### config.mk
export PLATFORM = ihp-sg13g2
export DESIGN_NAME = hd44780_ctrl_flat
export DESIGN_NICKNAME = d
export VERILOG_FILES = /design/src/rtl/hd44780_if.sv /design/src/rtl/hd44780_ctrl.sv /design/src/flat_wrapper.sv
export SDC_FILE = /design/constraint.sdc
export NUM_CORES = 1
export LEC_CHECK = 0
export ABC_AREA = 1
export ABC_CLOCK_PERIOD_IN_PS = 3450
export BUFFER_PORTS_ARGS = -buffer_cell sg13g2_buf_2
export CORE_MARGIN = 25
export CORE_UTILIZATION = 63
export CTS_CLUSTER_DIAMETER = 150
export DETAILED_ROUTE_END_ITERATION = 12
export PLACE_DENSITY = 0.86
export SYNTH_ARGS = -nofsm -noshare
export SYNTH_HDL_FRONTEND = slang
export SYNTH_SLANG_ARGS = --single-unit
### constraint.sdc
create_clock -name clk -period 3.45 [get_ports clk]
set_clock_uncertainty 0.2 [all_clocks]
set_input_delay 0.345 -clock clk [delete_from_list [all_inputs] [get_ports clk]]
set_output_delay 0.345 -clock clk [all_outputs]
set_load 0.05 [all_outputs]
### src/rtl/hd44780_if.sv
// hd44780_if: request handshake between display logic and the LCD sequencer.
interface hd44780_if;
    logic       req;
    logic       rs_in;
    logic [7:0] data_in;
    logic       ready;
    logic       init_done;
    modport master(output req, rs_in, data_in, input ready, init_done);
    modport slave(input req, rs_in, data_in, output ready, init_done);
endinterface

### src/rtl/hd44780_ctrl.sv
// hd44780_ctrl: write-only HD44780 8-bit bus sequencer with built-in power-on init.
module hd44780_ctrl #(
    parameter int T_POWERUP = 480000,
    parameter int T_INIT    = 49200,
    parameter int T_EN      = 6,
    parameter int T_CMD     = 600,
    parameter int T_CLR     = 19200,
    parameter int CNT_W     = 20
) (
    input  logic       clk,
    input  logic       rst,
    hd44780_if.slave   bus,
    output logic       lcd_rs,
    output logic       lcd_rw,
    output logic       lcd_e,
    output logic [7:0] lcd_data
);
    localparam logic [2:0] POWERUP = 3'd0;
    localparam logic [2:0] SETUP   = 3'd1;
    localparam logic [2:0] E_HIGH  = 3'd2;
    localparam logic [2:0] WAIT    = 3'd3;
    localparam logic [2:0] IDLE    = 3'd4;

    logic [2:0]       state, nstate, idx, nidx;
    logic [CNT_W-1:0] cnt, tgt, wait_last, nwait;
    logic             in_init, ready, init_done, last, load, accept, nrs;
    logic [7:0]       nbyte;

    function automatic logic [7:0] rom_byte(input logic [2:0] i);
        case (i)
            3'd0, 3'd1, 3'd2: return 8'h30;
            3'd3:             return 8'h38;
            3'd4:             return 8'h08;
            3'd5:             return 8'h01;
            3'd6:             return 8'h06;
            default:          return 8'h0C;
        endcase
    endfunction

    function automatic logic [CNT_W-1:0] rom_wait(input logic [2:0] i);
        return i < 3'd2 ? CNT_W'(T_INIT) : i == 3'd5 ? CNT_W'(T_CLR) : CNT_W'(T_CMD);
    endfunction

    always_comb begin
        accept = state == IDLE && bus.req;
        // POWERUP counts from the first edge out of reset, hence no -1 here
        tgt    = state == POWERUP ? CNT_W'(T_POWERUP) :
                 state == E_HIGH  ? CNT_W'(T_EN - 1) :
                 state == WAIT    ? wait_last : '0;
        last   = cnt == tgt;
        case (state)
            POWERUP: nstate = last ? SETUP : POWERUP;
            SETUP:   nstate = E_HIGH;
            E_HIGH:  nstate = last ? WAIT : E_HIGH;
            WAIT:    nstate = !last ? WAIT : (in_init && idx != 3'd7) ? SETUP : IDLE;
            IDLE:    nstate = accept ? SETUP : IDLE;
            default: nstate = POWERUP;
        endcase
        load  = nstate == SETUP;
        nidx  = state == POWERUP ? 3'd0 : idx + 3'd1;
        nrs   = !in_init && bus.rs_in;
        nbyte = in_init ? rom_byte(nidx) : bus.data_in;
        nwait = in_init ? rom_wait(nidx) :
                (!bus.rs_in && bus.data_in[7:2] == 6'd0 && bus.data_in != 8'd0) ? CNT_W'(T_CLR) : CNT_W'(T_CMD);
    end

    always_ff @(posedge clk) begin
        if (!rst) begin
            state     <= POWERUP;
            cnt       <= '0;
            idx       <= '0;
            in_init   <= 1'b1;
            wait_last <= '0;
            ready     <= 1'b0;
            init_done <= 1'b0;
            lcd_e     <= 1'b0;
            lcd_rs    <= 1'b0;
            lcd_data  <= 8'h00;
        end else begin
            state <= nstate;
            cnt   <= nstate != state ? '0 : cnt + 1'b1;
            lcd_e <= nstate == E_HIGH;
            ready <= nstate == IDLE;
            if (load) begin
                idx       <= nidx;
                lcd_rs    <= nrs;
                lcd_data  <= nbyte;
                wait_last <= nwait - CNT_W'(1);
            end
            if (in_init && state == WAIT && nstate == IDLE) begin
                init_done <= 1'b1;
                in_init   <= 1'b0;
            end
        end
    end

    assign bus.ready     = ready;
    assign bus.init_done = init_done;
    assign lcd_rw        = 1'b0;
endmodule

### src/flat_wrapper.sv
// flat-port wrapper written by rule: the top's interface ports become plain ports
module hd44780_ctrl_flat 
#(
    parameter int T_POWERUP = 480000,
    parameter int T_INIT    = 49200,
    parameter int T_EN      = 6,
    parameter int T_CMD     = 600,
    parameter int T_CLR     = 19200,
    parameter int CNT_W     = 20
)
  (clk, rst, lcd_rs, lcd_rw, lcd_e, lcd_data, bus_req, bus_rs_in, bus_data_in, bus_ready, bus_init_done);
  hd44780_if bus_i ();
  input  logic clk;
  input  logic rst;
  output logic lcd_rs;
  output logic lcd_rw;
  output logic lcd_e;
  output logic [7:0] lcd_data;
  input wire logic [$bits(bus_i.req)-1:0] bus_req;
  input wire logic [$bits(bus_i.rs_in)-1:0] bus_rs_in;
  input wire logic [$bits(bus_i.data_in)-1:0] bus_data_in;
  output wire logic [$bits(bus_i.ready)-1:0] bus_ready;
  output wire logic [$bits(bus_i.init_done)-1:0] bus_init_done;
  assign bus_i.req = bus_req;
  assign bus_i.rs_in = bus_rs_in;
  assign bus_i.data_in = bus_data_in;
  assign bus_ready = bus_i.ready;
  assign bus_init_done = bus_i.init_done;
  hd44780_ctrl #(.T_POWERUP(T_POWERUP), .T_INIT(T_INIT), .T_EN(T_EN), .T_CMD(T_CMD), .T_CLR(T_CLR), .CNT_W(CNT_W)) u_core (.clk(clk), .rst(rst), .bus(bus_i), .lcd_rs(lcd_rs), .lcd_rw(lcd_rw), .lcd_e(lcd_e), .lcd_data(lcd_data));
endmodule
==> flow_metrics.py, run 1 <==
metrics = {
    "floorplanning": {
        "die_y_um": 139,
        "fp.dieArea_um2": 19300,
        "ios": 25,
        "taps": 0,
        "rows": 23,
        "core_um2": 7680,
        "start_util_pct": 64.9,
        "dieWidth_um": 139,
    },
    "drt": {
        "post_drt_wl_per_cell_um": 19.2,
        "wl_um": 8740,
        "vias_per_cell": 5.42,
        "ant_nets": 0,
        "first_iter_violations": 149,
        "vias": 2467,
        "firstDrtPassIters": 4,
        "drcViolationCount": 0,
    },
    "yosys": {
        "synth_common_cells": "nand2_1 (81), nor2_1 (57), dfrbpq_1 (43)",
        "synth_area_um2": 4980,
        "yosysUniqueCellTypes": 29,
        "syn_inst": 374,
        "ys_seq_elements": 43,
        "synth_comb_area_leader": "simple AND/OR/NAND/NOR gates",
        "synth.mux.area_fraction_pct": 0,
        "synth_top_cell_by_area": "dfrbpq_1",
        "synth_compound_area_share_pct": 4.59,
        "synth_top_flop_cell": "dfrbpq_1",
        "synth_warnings": 1,
        "synth-xor-area-share_pct": 6.12,
        "synthTopCellsByArea": "dfrbpq_1 (42%), nand2_1 (12%), nor2_1 (8.3%)",
        "synth_area_per_cell_um2": 13.3,
        "synth_top_area_share_pct": 42.3,
        "synth_most_common_cell": "nand2_1",
        "synthSimpleGateAreaFrac_pct": 40.3,
        "ys_seq_area_share_pct": 42.3,
    },
    "clock_tree": {
        "clk_latency_ps": 230,
        "cts_tree": "built",
        "hold_buffers": 0,
        "postCtsSetupBuffers": 0,
        "htreeDepth": 3,
        "ctsResizeCount": 0,
        "cts_root_buffer": "buf_4",
        "clk_pin_slew_worst_paths_ps": 50,
        "cts_made_buffers": 9,
        "clk_path_buf_depth": 2,
        "clock-sinks": 43,
    },
    "pwr": {
        "p_leak_nw": 148,
        "ir_drop_mv": 2.43,
        "p_per_area_nw_per_um2": 163,
    },
    "cells_and_area": {
        "num-fill-cells": 385,
        "final_nets": 464,
        "drive_gt1_share_pct": 16.3,
        "final_cell_count_no_fill": 455,
        "diodes": 0,
        "areaGrowthSynthToFinish_pct": 12.9,
    },
    "sta": {
        "whs_ps": 103,
        "setup_ws_ps": 1210,
        "hold_viol": 0,
        "drv_slew": 0,
        "setup-tns-final_ps": 0,
        "period_share_pct": 64.9,
        "rsz0062_at_grt": "false",
        "slew_headroom_pct": 88.1,
        "layout_min_cycle_time_ps": 2240,
        "setup_viol": 0,
        "max_freq_mhz": 447,
        "max_slew.worst_pin.slew_ps": 298,
        "drv_fanout": 0,
    },
    "critical_path": {
        "crit_chain": "inv_2 -> nor2_2 -> buf_1 -> nand3_1 -> xnor2_1 -> nand3_1 -> nor2_2 -> nand2_1 -> a21oi_2 -> nand2_2 -> inv_2 -> buf_1 -> nor2_1 -> nor2_1",
        "slowest_stage": "dfrbpq_1",
        "worstSetupPathType": "reg -> reg",
        "critPathLaunchType": "flip-flop",
        "critical_path_arrival_ps": 2140,
        "endpoint_kind": "flip-flop",
        "crit_path_max_fanout": 8,
        "crit_path_max_incr_delay_ps": 220,
        "required_ps": 3350,
    },
    "place": {
        "place_inst": 441,
        "dp_hpwl_um": 6940,
        "gp_congestion": 0.495,
        "numPortBuffers": 23,
        "preCtsSetupSlack_ps": 1270,
    },
    "hold_path": {
        "hold_path.class": "reg -> reg",
    },
    "global_route": {
        "grt_overflow": 0,
        "grtUsageTotal_pct": 6.36,
        "antenna_found_initial": 0,
        "first_global_vias": 2468,
        "grt_max_degree": 9,
        "grt_pass1_wl_um": 14200,
    },
    "outcome": {
        "status": "finished, final reports clean",
    },
    "job": {
        "drv_cap": 0,
    },
}
## state kept, by name (all words and copies together), names as in the netlist
register              count
u_core.lcd_e              1
u_core.state              2
u_core.cnt               20
u_core.wait_last          5
u_core.bus.ready          1
u_core.in_init            1
u_core.bus.init_done      1
u_core.idx                3
u_core.lcd_data           8
u_core.lcd_rs             1
## layer usage
layer,vias up,global-route usage [%],wire length (µm)
Metal1,1324,-,-
Metal2,1077,16.5,4740
Metal3,63,9.48,3560
Metal4,3,0.235,414
Metal5,-,0,29
## critical path, delay by kind of cell, from the launching register on
| family | cells | cell delay, ps |
|---|---|---|
| AND/OR/NAND/NOR | 8 | 920 |
| buffers and inverters | 4 | 440 |
| XOR/XNOR | 1 | 160 |
| AO/OA/AOI/OAI | 1 | 170 |
| flip-flops | 1 | 220 |
## through the flow
stage / area (µm²) / power [mW] / util [%]
global route: 5620 / 0.950 / 73.2
finish: 5620 / 0.919 / 73.2
detailed placement: 5460 / 0.711 / 71.2
floorplan: 5290 / 0.703 / -
CTS: 5620 / 0.926 / 73.2
global placement: 5460 / 0.711 / 71.2
## cell type report
class / count / area (µm²) / area share, %
sequential: 43 / 2110 / 37.5
inverter: 37 / 205 / 3.65
timing repair buffer: 35 / 296 / 5.26
clock inverter: 5 / 27.2 / 0.484
multi-input combinational: 282 / 2540 / 45.1
tie: 44 / 319 / 5.68
clock buffer: 9 / 131 / 2.32
## path summary, 6_finish.rpt
| check | to | cells after the start | from | slack (ps) |
|---|---|---|---|---|
| worst max-delay path | u_core.lcd_data[0]$_SDFFE_PN0P_ | 14 | u_core.state[0]$_SDFF_PN0_ | 1210 |
| worst max register to register | u_core.lcd_data[0]$_SDFFE_PN0P_ | 14 | u_core.state[0]$_SDFF_PN0_ | 1210 |
| worst min register to register | u_core.cnt[0]$_SDFF_PP0_ | 1 | u_core.cnt[0]$_SDFF_PP0_ | 100 |
| worst min-delay path | u_core.cnt[0]$_SDFF_PP0_ | 1 | u_core.cnt[0]$_SDFF_PP0_ | 100 |
## cells by family (layout without fill, tap and decap cells)
group / after synthesis / in the layout
and+or+nand+nor: 239 / 239
other: 2 / 44
AOI/OAI and AO/OA: 22 / 22
DFF: 43 / 43
xor gates and xnor gates: 21 / 21
buffers and inverters: 47 / 86
## report_power, final
part	switching, mW	internal, mW
logic	0.0206	0.00852
registers	0.00110	0.673
clock network	0.115	0.100
## cells in the final DEF, fill, tap and decap left out, drive strengths merged
cell and count:
nand2 95, nor2 75, buf 44, dfrbpq 43
tiehi 43, inv 42, nand3 35, xnor2 21
a21oi 15, nor3 13, nor2b 9, o21ai 6
nand2b 3, nand4 3, nor4 3, or2 1
and2 1, nand3b 1, a22oi 1, tielo 1
No activity file was read; power rests on OpenSTA's default activity.
==> run 2, diff against run 1 <==
Settings changed: ABC_AREA 1 to 0, ABC_CLOCK_PERIOD_IN_PS 3450 to 2020, CORE_UTILIZATION 63 to 53, PLACE_DENSITY 0.86 to 0.77.
Clock period 3.45 ns to 2.02 ns, I/O delays scaled along.
==> run 2 against run 1 <==
Effect of this change: synthesized cell count is 17% lower; core utilization down 7.5 points; cell count decreased by 10%; clock power is 69% higher; combinational power increased by 66%; total power increased by 71%; critical path depth shrank 3; largest power group unchanged; highest routed layer is now Metal4.
==> flow_metrics.py, run 2 <==
metrics = {
    "yosys": {
        "synth_compound_area_share_pct": 7.44,
        "syn_inst": 312,
        "synth_top_area_share_pct": 43.2,
        "synthTopCellsByArea": "dfrbpq_1 (43%), mux2_1 (6.0%), and2_1 (5.6%)",
        "synth_most_common_cell": "dfrbpq_1",
        "synth_common_cells": "dfrbpq_1 (43), and2_1 (30), nor3_1 (28)",
        "ys_seq_area_share_pct": 43.2,
        "synth_warnings": 1,
        "yosysUniqueCellTypes": 35,
        "synth-xor-area-share_pct": 7.15,
        "synthSimpleGateAreaFrac_pct": 31.3,
        "synth.mux.area_fraction_pct": 5.96,
        "synth_top_flop_cell": "dfrbpq_1",
        "synth_top_cell_by_area": "dfrbpq_1",
        "synth_area_per_cell_um2": 15.6,
        "synth_comb_area_leader": "simple AND/OR/NAND/NOR gates",
        "synth_area_um2": 4870,
        "ys_seq_elements": 43,
    },
    "pwr": {
        "ir_drop_mv": 2.13,
        "p_per_area_nw_per_um2": 277,
        "switching_share_pct": 14.7,
        "internal_power_mw": 1.34,
        "p_clk_share_pct": 23.3,
        "power_frac_seq_pct": 73.7,
        "pwr-share-comb_pct": 3.1,
        "p_leak_nw": 202,
        "p_switching_mw": 0.230,
    },
    "outcome": {
        "status": "finished, final reports clean",
    },
    "floorplanning": {
        "ios": 25,
        "rows": 24,
        "taps": 0,
        "fp.dieArea_um2": 21300,
        "start_util_pct": 56.5,
        "dieWidth_um": 146,
        "core_um2": 8620,
        "die_y_um": 146,
    },
    "drt": {
        "post_drt_wl_per_cell_um": 21.1,
        "wl_um": 8630,
        "ant_nets": 0,
        "vias": 2372,
        "firstDrtPassIters": 4,
        "drcViolationCount": 0,
        "first_iter_violations": 107,
        "vias_per_cell": 5.80,
    },
    "cells_and_area": {
        "final_common_cell": "tiehi",
        "final_cell_count_no_fill": 409,
        "largest_reg_flops": 20,
        "reg_top3": "u_core.cnt: 20 flops, u_core.lcd_data: 8 flops, u_core.wait_last: 5 flops",
        "areaGrowthSynthToFinish_pct": 16.3,
        "final_cell_mix": "tiehi (43), dfrbpq_1 (42), buf_2 (31)",
        "num-fill-cells": 473,
        "drive_gt1_share_pct": 11.2,
        "final_nets": 418,
        "diodes": 0,
        "top_register": "u_core.cnt",
        "final_area_um2": 5670,
    },
    "sta": {
        "hold_viol": 0,
        "max_slew.worst_pin.slew_ps": 278,
        "rsz0062_at_grt": "false",
        "setup_viol": 0,
        "setup-tns-final_ps": 0,
        "layout_min_cycle_time_ps": 1890,
        "slew_headroom_pct": 88.9,
        "max_freq_mhz": 530,
        "drv_fanout": 0,
        "period_share_pct": 93.4,
        "drv_slew": 0,
    },
    "place": {
        "place_area_um2": 5440,
        "place_inst": 389,
        "gp_congestion": 0.498,
        "numPortBuffers": 23,
        "dp_hpwl_um": 6700,
    },
    "critical_path": {
        "critical_path_arrival_ps": 1790,
        "rrSetupSlack_ps": 130,
        "worstSetupPathType": "reg -> reg",
        "required_ps": 1930,
        "crit_path_max_fanout": 8,
        "critPathLaunchType": "flip-flop",
        "endpoint_kind": "flip-flop",
    },
    "clock_tree": {
        "cts_made_buffers": 9,
        "cts_tree": "built",
        "clk_pin_slew_worst_paths_ps": 40,
        "htreeDepth": 3,
        "clk_path_buf_depth": 2,
        "cts_root_buffer": "buf_4",
        "clk_latency_ps": 230,
        "clock-sinks": 43,
    },
    "job": {
        "drv_cap": 0,
    },
    "global_route": {
        "antenna_found_initial": 0,
        "grtUsageTotal_pct": 5.82,
        "grt_overflow": 0,
        "first_global_vias": 2494,
        "grt_pass1_wl_um": 14300,
        "grt_max_degree": 9,
    },
    "hold_path": {
        "hold_path.class": "in -> reg",
    },
}
-- run 2: timing repair --
item | CTS | global route
endpoints found under the hold margin | 1 | 0
hold buffers | 1 | 0
endpoints found under the setup margin | 0 | 39
resized for setup | 0 | 2
setup buffers | 0 | 5
-- run 2: routing by layer --
metal,global-route usage [%],vias to the layer above,routed length [µm]
Metal1,-,1265,-
Metal4,0.128,0,341
Metal2,14.5,1040,4350
Metal3,9.25,67,3940
Metal5,0.0166,-,0
-- run 2: power by group through the flow --
stage / Combinational, mW / Sequential [mW] / Clock, mW
3_5_place_dp: 0.0456 / 1.17 / 0
6_report: 0.0484 / 1.16 / 0.365
2_1_floorplan: 0.0308 / 1.17 / 0
3_3_place_gp: 0.0449 / 1.17 / 0
5_1_grt: 0.0547 / 1.15 / 0.418
4_1_cts: 0.0469 / 1.16 / 0.378
-- run 2: area by class of cell --
cell class | count | area, µm² | share of cell area [%]
inverters | 12 | 65.3 | 1.15
repair buffers | 57 | 486 | 8.58
clock inverters | 5 | 27.2 | 0.480
multi-input cells | 239 | 2530 | 44.6
tie cells | 44 | 319 | 5.64
flip-flops and latches | 43 | 2110 | 37.2
clock buffers | 9 | 131 | 2.31
-- run 2: logic make-up after synthesis --
group                     count (synthesis)
AOI/OAI and AO/OA                        35
and+or+nand+nor                         164
muxes                                    16
DFF                                      43
xor gates and xnor gates                 24
buffers and inverters                    28
other                                     2
-- run 2: critical path, stage by stage, from the launching register on --
cell and delay (ps):
dfrbpq_1 210, buf_2 130, buf_1 120, or2_1 140, a21oi_1 100, xnor2_1 130
and3_2 190, nand4_1 130, a22oi_1 110, buf_2 120, buf_2 120, nor3_1 60
-- run 2: path summary, 6_finish.rpt --
check,end,cells past startpoint,start
setup / recovery,u_core.cnt[8]$_SDFF_PP0_,11,u_core.state[0]$_SDFF_PN0_
hold / removal,u_core.lcd_data[7]$_SDFFE_PN0P_,3,bus_data_in[7]
setup reg to reg,u_core.cnt[8]$_SDFF_PP0_,11,u_core.state[0]$_SDFF_PN0_
hold reg to reg,u_core.bus.init_done$_SDFFE_PN0P_,2,u_core.bus.init_done$_SDFFE_PN0P_
-- run 2: per-stage QoR --
stage / hold WS [ps] / worst slack [ps] / power (mW) / utilization (%)
2_1_floorplan: 79.4 / 69.2 / 1.20 / -
3_3_place_gp: 88.3 / 98.7 / 1.22 / 63.1
3_5_place_dp: 106 / 59.4 / 1.22 / 63.1
4_1_cts: 31.1 / 37.6 / 1.58 / 65.2
5_1_grt: 22.4 / 29.6 / 1.63 / 65.7
6_report: 41.6 / 134 / 1.57 / 65.7
==> run 3, diff against run 2 <==
Settings changed: ABC_AREA 0 to 1, ABC_CLOCK_PERIOD_IN_PS 2020 to 1600, CORE_UTILIZATION 53 to 50, PLACE_DENSITY 0.77 to 0.73.
Clock period 2.02 ns to 1.6 ns, I/O delays scaled along.
==> run 3 against run 2 <==
Effect of this change: the run now ends with setup timing unresolved; clock power up 33%; wire length rose by 15%; critical endpoint is now u_core.lcd_data[5]$_SDFFE_PN0P_; sequential cell count unchanged; maximum frequency increased by 3.0%; via count grew 15%; register-to-register slack got worse by 370 ps; highest routed layer unchanged; clock-buffer cell count up 2; largest power group unchanged; non-clock buffer count up 59; worst hold slack worse by 2.9 ps; cell area is 16% higher; sequential share of layout area down 5.2 points; die area grew 5.4%.
==> flow_metrics.py, run 3 (synthesis gave the netlist of run 1 again) <==
metrics = {
    "drt": {
        "wl_um": 9960,
        "ant_nets": 0,
        "vias_per_cell": 5.08,
        "firstDrtPassIters": 4,
        "post_drt_wl_per_cell_um": 18.5,
        "vias": 2731,
        "drcViolationCount": 0,
        "first_iter_violations": 207,
    },
    "floorplanning": {
        "ios": 25,
        "rows": 26,
        "fp.dieArea_um2": 22400,
        "taps": 0,
        "die_y_um": 150,
        "start_util_pct": 51.0,
        "dieWidth_um": 150,
        "core_um2": 9770,
    },
    "critical_path": {
        "critPathBufInv": 3,
        "crit_top_cell": "nand2_2",
        "timing.rr.end": "u_core.lcd_data[5]$_SDFFE_PN0P_",
        "critPathLaunchType": "flip-flop",
        "reg2reg_depth": 16,
        "endpoint_kind": "flip-flop",
        "r2r-start": "u_core.state[0]$_SDFF_PN0_",
        "crit_path_max_incr_delay_ps": 220,
        "worstSetupPathType": "reg -> reg",
        "rrSetupSlack_ps": -230,
        "crit_path_max_fanout": 4,
        "required_ps": 1520,
        "path_delay_family": "simple AND/OR/NAND/NOR gates",
        "critical_path_arrival_ps": 1750,
        "slowest_stage": "dfrbpq_2",
        "crit_chain": "inv_4 -> nor2_2 -> buf_2 -> nand3_1 -> nand2_1 -> nand2_1 -> nor2b_1 -> nand3_1 -> nor3_2 -> nor2b_2 -> nand2_2 -> nand2_2 -> buf_8 -> nand2_2 -> nand2_2 -> nor2_2",
    },
    "pwr": {
        "pwr-share-comb_pct": 4.2,
        "p_clk_share_pct": 24.0,
        "total_power_mw": 2.03,
        "p_per_area_nw_per_um2": 308,
        "p_switching_mw": 0.310,
        "internal_power_mw": 1.72,
        "ir_drop_mv": 3.58,
        "p_leak_nw": 230,
        "switching_share_pct": 15.3,
        "power_frac_seq_pct": 71.7,
    },
    "global_route": {
        "first_global_vias": 2632,
        "grt_max_degree": 9,
        "antenna_found_initial": 0,
        "grt_pass1_wl_um": 15600,
        "grt_overflow": 0,
        "grtUsageTotal_pct": 6.24,
    },
    "place": {
        "place_inst": 505,
        "dp_hpwl_um": 7710,
        "numPortBuffers": 23,
        "place_area_um2": 6050,
        "gp_congestion": 0.497,
    },
    "hold_path": {
        "holdPathStages": 5,
        "hold_path.class": "in -> reg",
        "hold_end": "u_core.lcd_data[5]$_SDFFE_PN0P_",
        "hp-start": "bus_data_in[5]",
    },
    "outcome": {
        "status": "finished, violations left",
        "violations": "setup timing",
    },
    "cells_and_area": {
        "largest_reg_flops": 20,
        "top_register": "u_core.cnt",
        "final_cell_count_no_fill": 538,
        "final_cell_mix": "nand2_1 (75), buf_1 (70), tiehi (43)",
        "reg_top3": "u_core.cnt: 20 flops, u_core.lcd_data: 8 flops, u_core.wait_last: 5 flops",
        "final_common_cell": "nand2_1",
        "final_nets": 545,
        "final_area_um2": 6590,
        "areaGrowthSynthToFinish_pct": 32.3,
        "diodes": 0,
        "drive_gt1_share_pct": 23.6,
    },
    "clock_tree": {
        "clk_path_buf_depth": 2,
        "cts_made_buffers": 9,
        "cts_tree": "built",
        "htreeDepth": 3,
        "clock-sinks": 43,
        "clk_pin_slew_worst_paths_ps": 50,
        "cts_root_buffer": "buf_4",
        "clk_latency_ps": 240,
    },
    "sta": {
        "drv_slew": 0,
        "setup_ws_ps": -231,
        "rsz0062_at_grt": "true",
        "max_slew.worst_pin.slew_ps": 217,
        "setup_viol": 42,
        "max_freq_mhz": 546,
        "hold_viol": 0,
        "drv_fanout": 0,
        "slew_headroom_pct": 91.3,
        "period_share_pct": 114,
        "layout_min_cycle_time_ps": 1830,
    },
    "job": {
        "drv_cap": 0,
    },
}
## run 3: worst max-delay path by stage
| stage | from | end | slack, ps | cells after the start |
|---|---|---|---|---|
| 2_1_floorplan | u_core.bus.ready$_SDFF_PN0_ | u_core.cnt[10]$_SDFF_PP0_ | -160 | 11 |
| 3_3_place_gp | u_core.state[0]$_SDFF_PN0_ | u_core.cnt[1]$_SDFF_PP0_ | -190 | 15 |
| 3_5_place_dp | u_core.state[1]$_SDFF_PN0_ | u_core.lcd_data[4]$_SDFFE_PN0P_ | -220 | 14 |
| 4_1_cts | u_core.state[0]$_SDFF_PN0_ | u_core.idx[2]$_SDFFE_PN0P_ | -170 | 16 |
| 5_1_grt | u_core.state[0]$_SDFF_PN0_ | u_core.in_init$_SDFFE_PN1P_ | -370 | 13 |
| 6_report | u_core.state[0]$_SDFF_PN0_ | u_core.lcd_data[5]$_SDFFE_PN0P_ | -230 | 16 |
## run 3: metrics by stage
step,hold WS [ps],TNS [ps],util (%),setup WS (ps)
after floorplan,70.9,-4720,-,-160
after global placement,85.6,-6180,61.9,-187
after CTS,14.1,-5300,65.7,-169
after global routing,37.1,-13080,67.5,-374
final,38.7,-7730,67.5,-231
after detailed placement,89.7,-7670,61.9,-216
## run 3: worst reg2reg max path: cells and delay by family, from the launching register on
family | cells | stage delay (ps)
buffers and inverters | 3 | 290
and+or+nand+nor | 13 | 1000
DFF | 1 | 220
## run 3: timing repair
item                                   4_1_cts  5_1_grt
pin swaps                                    9       10
setup buffers                                5        8
gates cloned                                 0        0
hold buffers                                 5        0
resized for setup                           19       24
setup endpoints to repair                   42       43
endpoints found under the hold margin        8        0
## run 3: layout make-up
class	instances	area [µm²]
timing repair buffer	116	1110
fill	514	3180
multi-input combinational	282	2660
clock buffer	11	145
inverter	37	214
clock inverter	5	27.2
tie	44	319
sequential	43	2110
## run 3: per-layer routing
| layer | vias to the layer above | track usage (%) | wire [µm] |
|---|---|---|---|
| Metal1 | 1488 | - | - |
| Metal2 | 1161 | 17.3 | 5630 |
| Metal3 | 82 | 8.68 | 3790 |
| Metal4 | 0 | 0 | 538 |
| Metal5 | - | 0 | 0 |
## run 3: power groups by stage
stage,clock (mW),combinational [mW],sequential (mW)
6_report,0.487,0.0855,1.45
2_1_floorplan,0,0.0431,1.47
3_5_place_dp,0,0.0730,1.47
3_3_place_gp,0,0.0725,1.47
5_1_grt,0.556,0.0952,1.45
4_1_cts,0.509,0.0827,1.45
